**src/rtl/deflect_alloc_sched_pkg.sv**
```systemverilog
// Shared constants, injection FSM encoding and the highest-bit picker used by
// the deflection router output-port scheduler.
package deflect_alloc_sched_pkg;

    localparam int NUM_IN    = 4;
    localparam int NUM_PORT  = 5;
    localparam int EJECT_BIT = 4;

    localparam logic [NUM_PORT-1:0] CARD_MASK = 5'b01111;
    localparam logic [NUM_PORT-1:0] AVAIL_ALL = 5'b11111;

    typedef enum logic [1:0] {
        IDLE  = 2'd0,
        WAIT1 = 2'd1,
        WAIT2 = 2'd2
    } inj_state_e;

    // One-hot of the highest set bit, zero when nothing is set.
    function automatic logic [NUM_PORT-1:0] top_bit(input logic [NUM_PORT-1:0] v);
        top_bit = '0;
        for (int b = 0; b < NUM_PORT; b++) begin
            if (v[b]) begin
                top_bit    = '0;
                top_bit[b] = 1'b1;
            end
        end
    endfunction

endpackage

```
**src/rtl/deflect_alloc_sched_alloc_step.sv**
```systemverilog
// One link of the allocation chain: grant a productive free port if possible,
// otherwise deflect to the highest free cardinal port.
module alloc_step
    import deflect_alloc_sched_pkg::*;
(
    input  logic                req,
    input  logic [NUM_PORT-1:0] ppv,
    input  logic [NUM_PORT-1:0] avail,
    input  logic                allow_eject,
    output logic [NUM_PORT-1:0] grant,
    output logic                deflect,
    output logic [NUM_PORT-1:0] avail_next
);

    logic [NUM_PORT-1:0] reach;
    logic [NUM_PORT-1:0] hit;

    always_comb begin
        reach            = CARD_MASK;
        reach[EJECT_BIT] = allow_eject;
        hit              = ppv & avail & reach;
        grant            = '0;
        deflect          = 1'b0;
        if (req) begin
            if (hit != '0) begin
                grant = top_bit(hit);
            end else begin
                // Eject is never a deflection target.
                grant   = top_bit(avail & CARD_MASK);
                deflect = 1'b1;
            end
        end
        avail_next = avail & ~grant;
    end

endmodule

```
**src/rtl/deflect_alloc_sched.sv**
```systemverilog
// Two-stage output-port scheduler: S1 captures flits and ranks them, S2 walks
// the rank order through the allocation chain. Also owns injection and epoch.
module deflect_alloc_sched
    import deflect_alloc_sched_pkg::*;
#(
    parameter int AGE_W     = 8,
    parameter int ID_W      = 4,
    parameter int EPOCH_LEN = 64,
    parameter int STARVE_TH = 4
) (
    input  logic                         clk,
    input  logic                         reset,
    input  logic [NUM_IN-1:0]            in_valid,
    input  logic [NUM_IN*NUM_PORT-1:0]   in_ppv,
    input  logic [NUM_IN*AGE_W-1:0]      in_age,
    input  logic [NUM_IN-1:0]            in_golden,
    input  logic                         inj_req,
    input  logic [NUM_PORT-1:0]          inj_ppv,
    output logic [NUM_IN-1:0]            out_valid,
    output logic [NUM_IN*NUM_PORT-1:0]   out_port,
    output logic [NUM_IN-1:0]            out_deflect,
    output logic                         inj_grant,
    output logic                         inj_fail,
    output logic [NUM_PORT-1:0]          inj_port,
    output logic                         inj_starve,
    output logic [ID_W-1:0]              golden_id
);

    localparam int RANK_W   = $clog2(NUM_IN);
    localparam int CNT_W    = RANK_W + 1;
    localparam int EPOCH_W  = (EPOCH_LEN > 1) ? $clog2(EPOCH_LEN) : 1;
    localparam int STARVE_W = $clog2(STARVE_TH + 1);

    logic [NUM_IN-1:0]                 v1_q;
    logic [NUM_PORT-1:0]               ppv1_q   [NUM_IN];
    logic [RANK_W-1:0]                 order1_q [NUM_IN];
    logic [RANK_W-1:0]                 order_d  [NUM_IN];
    logic                              inj1_q;
    logic [NUM_PORT-1:0]               injppv1_q;
    logic [NUM_IN-1:0]                 valid_q, defl_q, defl_d;
    logic [NUM_IN-1:0][NUM_PORT-1:0]   port_q, port_d;
    logic [NUM_PORT-1:0]               inj_port_q;
    logic                              inj_grant_q, inj_fail_q, inj_starve_q;
    logic                              inj_ok_d, inj_fail_d;
    logic [STARVE_W-1:0]               starve_q, starve_d;
    logic [EPOCH_W-1:0]                epoch_q;
    logic [ID_W-1:0]                   golden_q;
    inj_state_e                        state_q;

    logic [CNT_W-1:0]                  cnt_c;
    logic                              beat_c;

    // Rank position of flit i = number of flits that beat it (golden, age, index).
    always_comb begin
        for (int i = 0; i < NUM_IN; i++) order_d[i] = '0;
        cnt_c  = '0;
        beat_c = 1'b0;
        for (int i = 0; i < NUM_IN; i++) begin
            cnt_c = '0;
            for (int j = 0; j < NUM_IN; j++) begin
                if (in_golden[j] != in_golden[i])
                    beat_c = in_golden[j];
                else if (in_age[j*AGE_W +: AGE_W] != in_age[i*AGE_W +: AGE_W])
                    beat_c = in_age[j*AGE_W +: AGE_W] > in_age[i*AGE_W +: AGE_W];
                else
                    beat_c = (j < i);
                cnt_c = cnt_c + CNT_W'(beat_c);
            end
            order_d[cnt_c[RANK_W-1:0]] = RANK_W'(i);
        end
    end

    logic [NUM_PORT-1:0] avail_c [NUM_IN+2];
    logic [NUM_PORT-1:0] grant_c [NUM_IN+1];
    logic [NUM_IN:0]     defl_c;
    logic                unused_inj_tail;

    assign avail_c[0] = AVAIL_ALL;

    for (genvar k = 0; k < NUM_IN; k++) begin : g_flit
        alloc_step u_step (
            .req        (v1_q[order1_q[k]]),
            .ppv        (ppv1_q[order1_q[k]]),
            .avail      (avail_c[k]),
            .allow_eject(1'b1),
            .grant      (grant_c[k]),
            .deflect    (defl_c[k]),
            .avail_next (avail_c[k+1])
        );
    end

    // The injected flit only sees what the four arriving flits left behind.
    alloc_step u_inj (
        .req        (inj1_q),
        .ppv        (injppv1_q),
        .avail      (avail_c[NUM_IN]),
        .allow_eject(1'b0),
        .grant      (grant_c[NUM_IN]),
        .deflect    (defl_c[NUM_IN]),
        .avail_next (avail_c[NUM_IN+1])
    );

    assign unused_inj_tail = ^{avail_c[NUM_IN+1], defl_c[NUM_IN]};

    always_comb begin
        port_d = '0;
        defl_d = '0;
        for (int k = 0; k < NUM_IN; k++) begin
            port_d[order1_q[k]] = grant_c[k];
            defl_d[order1_q[k]] = defl_c[k];
        end
    end

    assign inj_ok_d   = inj1_q && (grant_c[NUM_IN] != '0);
    assign inj_fail_d = inj1_q && (grant_c[NUM_IN] == '0);

    always_comb begin
        starve_d = starve_q;
        if (inj_fail_d) begin
            if (starve_q != STARVE_W'(STARVE_TH)) starve_d = starve_q + 1'b1;
        end else if (inj_ok_d || (state_q == IDLE && !inj_req)) begin
            starve_d = '0;
        end
    end

    always_ff @(posedge clk or posedge reset) begin
        if (reset) begin
            v1_q      <= '0;
            inj1_q    <= 1'b0;
            injppv1_q <= '0;
            valid_q   <= '0;
            port_q    <= '0;
            defl_q    <= '0;
            for (int i = 0; i < NUM_IN; i++) begin
                ppv1_q[i]   <= '0;
                order1_q[i] <= '0;
            end
        end else begin
            v1_q      <= in_valid;
            inj1_q    <= (state_q == IDLE) && inj_req;
            injppv1_q <= inj_ppv & CARD_MASK;
            valid_q   <= v1_q;
            port_q    <= port_d;
            defl_q    <= defl_d;
            for (int i = 0; i < NUM_IN; i++) begin
                ppv1_q[i]   <= in_ppv[i*NUM_PORT +: NUM_PORT];
                order1_q[i] <= order_d[i];
            end
        end
    end

    always_ff @(posedge clk or posedge reset) begin
        if (reset) begin
            state_q      <= IDLE;
            inj_grant_q  <= 1'b0;
            inj_fail_q   <= 1'b0;
            inj_port_q   <= '0;
            inj_starve_q <= 1'b0;
            starve_q     <= '0;
            epoch_q      <= '0;
            golden_q     <= '0;
        end else begin
            case (state_q)
                IDLE:    if (inj_req) state_q <= WAIT1;
                WAIT1:   state_q <= WAIT2;
                default: state_q <= IDLE;
            endcase
            inj_grant_q  <= inj_ok_d;
            inj_fail_q   <= inj_fail_d;
            inj_port_q   <= grant_c[NUM_IN];
            starve_q     <= starve_d;
            inj_starve_q <= (starve_d == STARVE_W'(STARVE_TH));
            if (epoch_q == EPOCH_W'(EPOCH_LEN - 1)) begin
                epoch_q  <= '0;
                golden_q <= golden_q + 1'b1;
            end else begin
                epoch_q <= epoch_q + 1'b1;
            end
        end
    end

    assign out_valid   = valid_q;
    assign out_port    = port_q;
    assign out_deflect = defl_q;
    assign inj_grant   = inj_grant_q;
    assign inj_fail    = inj_fail_q;
    assign inj_port    = inj_port_q;
    assign inj_starve  = inj_starve_q;
    assign golden_id   = golden_q;

endmodule

```
**config.mk**
```make
export PLATFORM = asap7
export DESIGN_NAME = deflect_alloc_sched
export DESIGN_NICKNAME = d
export VERILOG_FILES = /design/src/rtl/deflect_alloc_sched_pkg.sv /design/src/rtl/deflect_alloc_sched_alloc_step.sv /design/src/rtl/deflect_alloc_sched.sv
export SDC_FILE = /design/constraint.sdc
export NUM_CORES = 1
export LEC_CHECK = 0
export BUFFER_PORTS_ARGS = -buffer_cell BUFx2_ASAP7_75t_R
export CAP_MARGIN = 20
export CORE_MARGIN = 3
export CORE_UTILIZATION = 55
export CORNER = TC
export DETAILED_ROUTE_END_ITERATION = 7
export PLACE_DENSITY = 0.88
export SYNTH_ARGS = -nofsm -noshare
export SYNTH_HDL_FRONTEND = slang
export SYNTH_HIERARCHICAL = 1
export SYNTH_MINIMUM_KEEP_SIZE = 0
export SYNTH_SLANG_ARGS = --single-unit
```
**constraint.sdc**
```tcl
# times in ps, capacitances in fF
create_clock -name clk -period 1210 [get_ports clk]
set_clock_uncertainty 10 [all_clocks]
set_input_delay 121 -clock clk [delete_from_list [all_inputs] [get_ports clk]]
set_output_delay 121 -clock clk [all_outputs]
set_load 2 [all_outputs]
```
==> results of run 1 <==
per-layer routing:
| metal | GRT usage | vias to the layer above | share of wire |
|---|---|---|---|
| M1 | - | 2994 | - |
| M2 | 0.139 | 4042 | 0.34 |
| M3 | 0.127 | 563 | 0.47 |
| M4 | 0.0290 | 79 | 0.14 |
| M5 | 0.0282 | 0 | 0.053 |
| M6 | 0 | 0 | 0 |
| M7 | 0 | - | 0 |
power by group through the flow:
stage,clock network [mW],logic (mW),registers (mW)
2_1_floorplan,0,0.252,0.0994
3_3_place_gp,0,0.278,0.109
3_5_place_dp,0,0.281,0.110
4_1_cts,0.0495,0.282,0.107
5_1_grt,0.0521,0.297,0.109
6_report,0.0486,0.283,0.108
path summary, 6_finish.rpt:
path                                  start            to
worst min-delay path             inj_ppv[2]  injppv1_q[2]
worst min register to register      v1_q[0]  out_valid[0]
worst max register to register  order1_q[7]    inj_starve
min in group asynchronous             reset   inj_port[0]
max in group asynchronous             reset   order1_q[5]
worst max-delay path            order1_q[7]    inj_starve
placed cells by master (no fill, tap or decap), drive strengths merged, types with 3 or more instances in the layout:
master / count
OA211: 64
AO32: 12
XOR2: 8
AND2: 26
XNOR2: 18
AND3: 24
OA21: 20
NAND3: 6
AO22: 26
AO221: 21
AOI21: 13
TIEHI: 116
OR3: 7
NOR2: 38
DFFASRHQN: 88
MAJ: 8
BUF: 122
AOI211: 6
OR2: 5
OAI21: 15
FA: 3
OR4: 8
INV: 144
NAND2: 58
AO21: 103
NOR3: 10
TIELO: 4
through the flow:
| step | area (sq um) | hold slack, ps |
|---|---|---|
| 6_report | 115 | 41.2 |
| 5_1_grt | 115 | 35.7 |
| 4_1_cts | 115 | 39.7 |
| 3_5_place_dp | 113 | 46.1 |
| 3_3_place_gp | 113 | 45.2 |
| 2_1_floorplan | 105 | 43.1 |
registers in the layout, indices dropped and copies added, names as in the netlist, 3 cells and up:
| register | flops |
|---|---|
| epoch_q | 6 |
| golden_id | 4 |
| inj_port | 5 |
| injppv1_q | 4 |
| order1_q | 8 |
| out_deflect | 4 |
| out_port | 20 |
| out_valid | 4 |
| ppv1_q | 20 |
| starve_q | 3 |
| v1_q | 4 |
cell type report:
class | count | area share
Timing Repair Buffer | 110 | 0.0702
Sequential cell | 88 | 0.290
Tap cell | 96 | 0.0243
Clock inverter | 4 | 0.00291
Clock buffer | 12 | 0.0110
Tie cell | 120 | 0.0456
Inverter | 140 | 0.0536
Multi-Input combinational cell | 516 | 0.502
==> impl_metrics.py, run 1 <==
metrics = {
    "status": {
        "status": "completed",
    },
    "detailed_routing": {
        "wirelength_m2_um": 717,
        "drc": 0,
        "via_per_inst": 7.07,
        "dr_wl_m3_um": 1000,
        "wl_m4_um": 299,
        "wl_um": 2140,
        "drtPass1Iterations": 4,
        "drtAntennaViolNets": 0,
        "via_count": 7678,
        "wl_per_cell_um": 1.97,
        "first_iter_violations": 225,
    },
    "timing": {
        "clock.fmax_mhz": 1090,
        "final_hold_viol_count": 0,
        "period_minus_slack_ps": 921,
        "setup_viol": 0,
        "worstMarginPinSlew_ps": 230,
        "rsz0062_at_grt": "no",
        "period_share": 0.761,
        "setup_ws_ps": 289,
        "slew-limit-headroom": 0.281,
        "final.setup.tns_ps": 0,
        "slew_viol_final": 0,
    },
    "die": {
        "start_util": 0.573,
        "die_w_um": 19.4,
        "rows": 48,
        "coreArea_sq_um": 174,
        "die_y_um": 19.4,
        "ios": 108,
        "die_area_sq_um": 378,
    },
    "final_layout": {
        "num_antenna_cells": 0,
        "drive_gt1_frac": 0.301,
        "nets": 1056,
        "fillers": 922,
        "area_delta_synth_final_pct": 15.6,
        "multi_input_area_sq_um": 57.8,
        "seq_area_sq_um": 33.4,
        "stdcell_count": 1086,
        "utilization": 0.663,
    },
    "global_routing": {
        "track_usage": 0.0662,
        "grt_pass1_wl_um": 3350,
        "grt_max_degree": 46,
        "first_global_vias": 6998,
        "grt_overflow_total": 0,
    },
    "clock_network": {
        "ctsLongestPathBuffers": 2,
        "cts_resized": 0,
        "clock_latency_ps": 66,
        "postCtsSetupBuffers": 0,
        "postCtsHoldBufs": 0,
        "cts_inserted_buffers": 9,
        "cts-root-buf": "BUFx4",
        "cts.sinks": 88,
        "clk_pin_slew_ps": 27,
        "cts-htree-levels": 3,
        "cts_tree": "done",
    },
    "placed_design": {
        "hpwl_um": 1750,
        "dp_slack_ps": 306,
        "place_congestion": 0.565,
        "numPortBuffers": 106,
        "placed_cells": 1070,
    },
    "pwr": {
        "clkPwrFrac": 0.111,
        "vdd_drop_max_v": 0.00130,
        "comb_power_share": 0.645,
        "p_total_uw": 440,
        "switching_share": 0.461,
        "p_sw_uw": 203,
        "p_leak_nw": 74.0,
        "seqPwrFrac": 0.245,
        "intPower_uw": 237,
        "powerDensity_nw_per_um2": 3820,
    },
    "setup_path": {
        "slowest_stage": "DFFASRHQNx1",
        "crit_fanout": 27,
        "end_kind": "flop",
        "crit_chain": "NAND2x1 > OA211x2 > AO21x1 > INVx1 > OR4x1 > OA211x2 > AO22x1 > OA21x2 > OA21x2 > AO22x1 > OA21x2 > OA21x2 > AO22x1 > OA21x2 > OA21x2 > AO22x1 > NOR3x2 > AND3x1 > OR5x1 > NOR2x2 > OA211x2 > AOI21x1 > AND3x1",
        "reg2reg_depth": 23,
        "reg2reg_slack_ps": 289,
        "cp_num_cells": 23,
        "start_kind": "flop",
        "slowest_delay_ps": 147,
        "worstPathRequired_ps": 1250,
        "path_delay_family": "compound AO/OA/AOI/OAI gates",
        "cp_common_cell": "OA21x2",
        "cp.arrival_ps": 961,
        "cp_num_buf_inv": 1,
        "path_class": "reg2reg",
    },
    "synthesis": {
        "syn_avg_cell_area_sq_um": 0.129,
        "ys_warn_count": 37,
        "syn_area_sq_um": 99.5,
        "syn_inst": 772,
    },
    "hold_path": {
        "hp-class": "in2reg",
        "min_path_cells": 1,
    },
    "flow_run": {
        "maxCapViolations": 0,
    },
}
Note: power is estimated with default switching activity, not from simulation.
==> run 2, diff against run 1 <==
Clock period 1210 ps to 860 ps, I/O delays scaled along.
==> run 2 against run 1 <==
Net effect: cell count grew 0.37%; critical path type unchanged; largest power group unchanged; power grew 41%; via count shrank 0.47%; utilization grew 0.23 points; highest routed layer unchanged; setup slack lost 270 ps; first-iteration DRC count grew 24%; register-to-register slack lost 270 ps; wire length shrank 0.70%; clock power grew 40%.
==> impl_metrics.py, run 2 (synthesis gave the netlist of run 1 again) <==
metrics = {
    "timing": {
        "rsz0062_at_grt": "no",
        "period_share": 0.973,
        "final.setup.tns_ps": 0,
        "slew-limit-headroom": 0.318,
        "final_hold_viol_count": 0,
        "worstMarginPinSlew_ps": 218,
        "slew_viol_final": 0,
        "setup_ws_ps": 23.6,
        "period_minus_slack_ps": 836,
        "setup_viol": 0,
        "clock.fmax_mhz": 1200,
    },
    "pwr": {
        "vdd_drop_max_v": 0.00191,
        "p_leak_nw": 74.5,
        "powerDensity_nw_per_um2": 5380,
    },
    "setup_path": {
        "crit_chain": "BUFx6f > NAND2x1 > OA211x2 > AO21x1 > AND3x2 > OR4x1 > OA211x2 > AO22x1 > OA21x2 > OA21x2 > AO22x1 > OA21x2 > OA21x2 > AO22x1 > OA21x2 > OA21x2 > AO22x1 > NOR3x2 > AND3x1 > OR5x1 > NOR2x2 > OA211x2 > AOI21x1 > AND3x1",
        "reg2reg_from": "order1_q[7]",
        "path_class": "reg2reg",
        "start_kind": "flop",
        "slowest_stage": "DFFASRHQNx1",
        "crit_start": "order1_q[7]",
        "worstPathRequired_ps": 899,
        "cp_common_cell": "OA21x2",
        "crit_fanout": 27,
        "slowest_delay_ps": 62,
        "cp_num_buf_inv": 1,
        "end_kind": "flop",
        "path_delay_family": "compound AO/OA/AOI/OAI gates",
        "cp.arrival_ps": 876,
    },
    "clock_network": {
        "postCtsHoldBufs": 0,
        "cts_inserted_buffers": 9,
        "clk_pin_slew_ps": 28,
        "ctsLongestPathBuffers": 2,
        "cts.sinks": 88,
        "clock_latency_ps": 66,
        "cts-root-buf": "BUFx4",
        "postCtsSetupBuffers": 0,
        "cts_tree": "done",
        "cts_resized": 0,
        "cts-htree-levels": 3,
    },
    "die": {
        "die_w_um": 19.4,
        "die_area_sq_um": 378,
        "coreArea_sq_um": 174,
        "rows": 48,
        "die_y_um": 19.4,
        "ios": 108,
        "start_util": 0.573,
    },
    "global_routing": {
        "grt_overflow_total": 0,
        "grt_max_degree": 46,
        "first_global_vias": 6920,
        "grt_pass1_wl_um": 3390,
        "track_usage": 0.0666,
    },
    "placed_design": {
        "dp_slack_ps": 31.2,
        "placed_cell_area_sq_um": 114,
        "numPortBuffers": 106,
        "place_congestion": 0.579,
        "hpwl_um": 1750,
    },
    "final_layout": {
        "nets": 1060,
        "design_area_sq_um": 115,
        "final_common_cell": "INVx1",
        "layout_common_cells": "INVx1, TIEHIx1, BUFx2",
        "drive_gt1_frac": 0.304,
        "num_antenna_cells": 0,
        "area_delta_synth_final_pct": 16.0,
    },
    "detailed_routing": {
        "drtAntennaViolNets": 0,
        "drtPass1Iterations": 4,
        "via_count": 7642,
        "drc": 0,
        "dr_wl_m3_um": 1000,
        "first_iter_violations": 278,
        "wl_per_cell_um": 1.94,
        "maxUsedRoutingLayer": "M5",
        "via_per_inst": 7.01,
        "wl_um": 2120,
        "wirelength_m2_um": 740,
        "wl_m4_um": 277,
    },
    "flow_run": {
        "maxCapViolations": 0,
    },
    "status": {
        "status": "completed",
    },
    "hold_path": {
        "min-delay-start": "in_ppv[19]",
        "hp-class": "in2reg",
    },
}
==> run 2: changes by cell type in the layout (fill, tap and decap cells not counted) <==
cell / previous run / this run
BUFx10: 1 / 0
BUFx3: 4 / 7
BUFx6f: 0 / 1
BUFx8: 0 / 1
INVx3: 2 / 1
INVx4: 1 / 2
==> run 2: per-stage QoR <==
stage	hold WS (ps)	cells	power, mW	util
final	6.15	1090	0.621	0.665
after global routing	0.265	1090	0.647	0.665
after CTS	4.76	1090	0.620	0.665
after detailed placement	46.5	1074	0.554	0.656
after global placement	44.9	1074	0.549	0.656
after floorplan	43.1	890	0.495	-
==> run 2: path summary, 6_finish.rpt <==
path                           endpoint  slack (ps)  cells past startpoint
hold / removal                ppv1_q[4]           6                      1
max in group asynchronous     ppv1_q[0]         646                      3
hold reg to reg            out_valid[0]          44                      1
min in group asynchronous  injppv1_q[1]          46                      2
setup reg to reg             inj_starve          24                     24
setup / recovery             inj_starve          24                     24
==> run 2: worst register-to-register path: stages (launching register included) <==
cell	delay, ps
DFFASRHQNx1	62
BUFx6f	32
NAND2x1	18
OA211x2	36
AO21x1	28
AND3x2	28
OR4x1	39
OA211x2	42
AO22x1	39
OA21x2	32
OA21x2	31
AO22x1	39
OA21x2	32
OA21x2	31
AO22x1	39
OA21x2	32
OA21x2	29
AO22x1	38
NOR3x2	18
AND3x1	30
OR5x1	33
NOR2x2	19
OA211x2	43
AOI21x1	17
AND3x1	26
==> run 2: metal layers <==
| layer | vias up | track usage |
|---|---|---|
| M5 | 0 | 0.0255 |
| M1 | 3003 | - |
| M3 | 513 | 0.129 |
| M7 | - | 0 |
| M6 | 0 | 0 |
| M4 | 74 | 0.0296 |
| M2 | 4052 | 0.142 |
==> run 2: area by class of cell <==
cell class / count / area, sq um
clock buffers: 12 / 1.24
clock inverters: 4 / 0.350
fillers: 943 / 58.1
inverters: 140 / 6.17
multi-input cells: 516 / 57.8
flip-flops and latches: 88 / 33.4
well taps: 96 / 2.80
tie cells: 120 / 5.25
repair buffers: 114 / 8.49
==> run 2: power breakdown <==
group          internal (mW)  switching (mW)  total (mW)
logic                  0.183           0.225       0.407
clock network         0.0273          0.0407      0.0680
registers              0.126          0.0195       0.146
total                  0.336           0.285       0.621
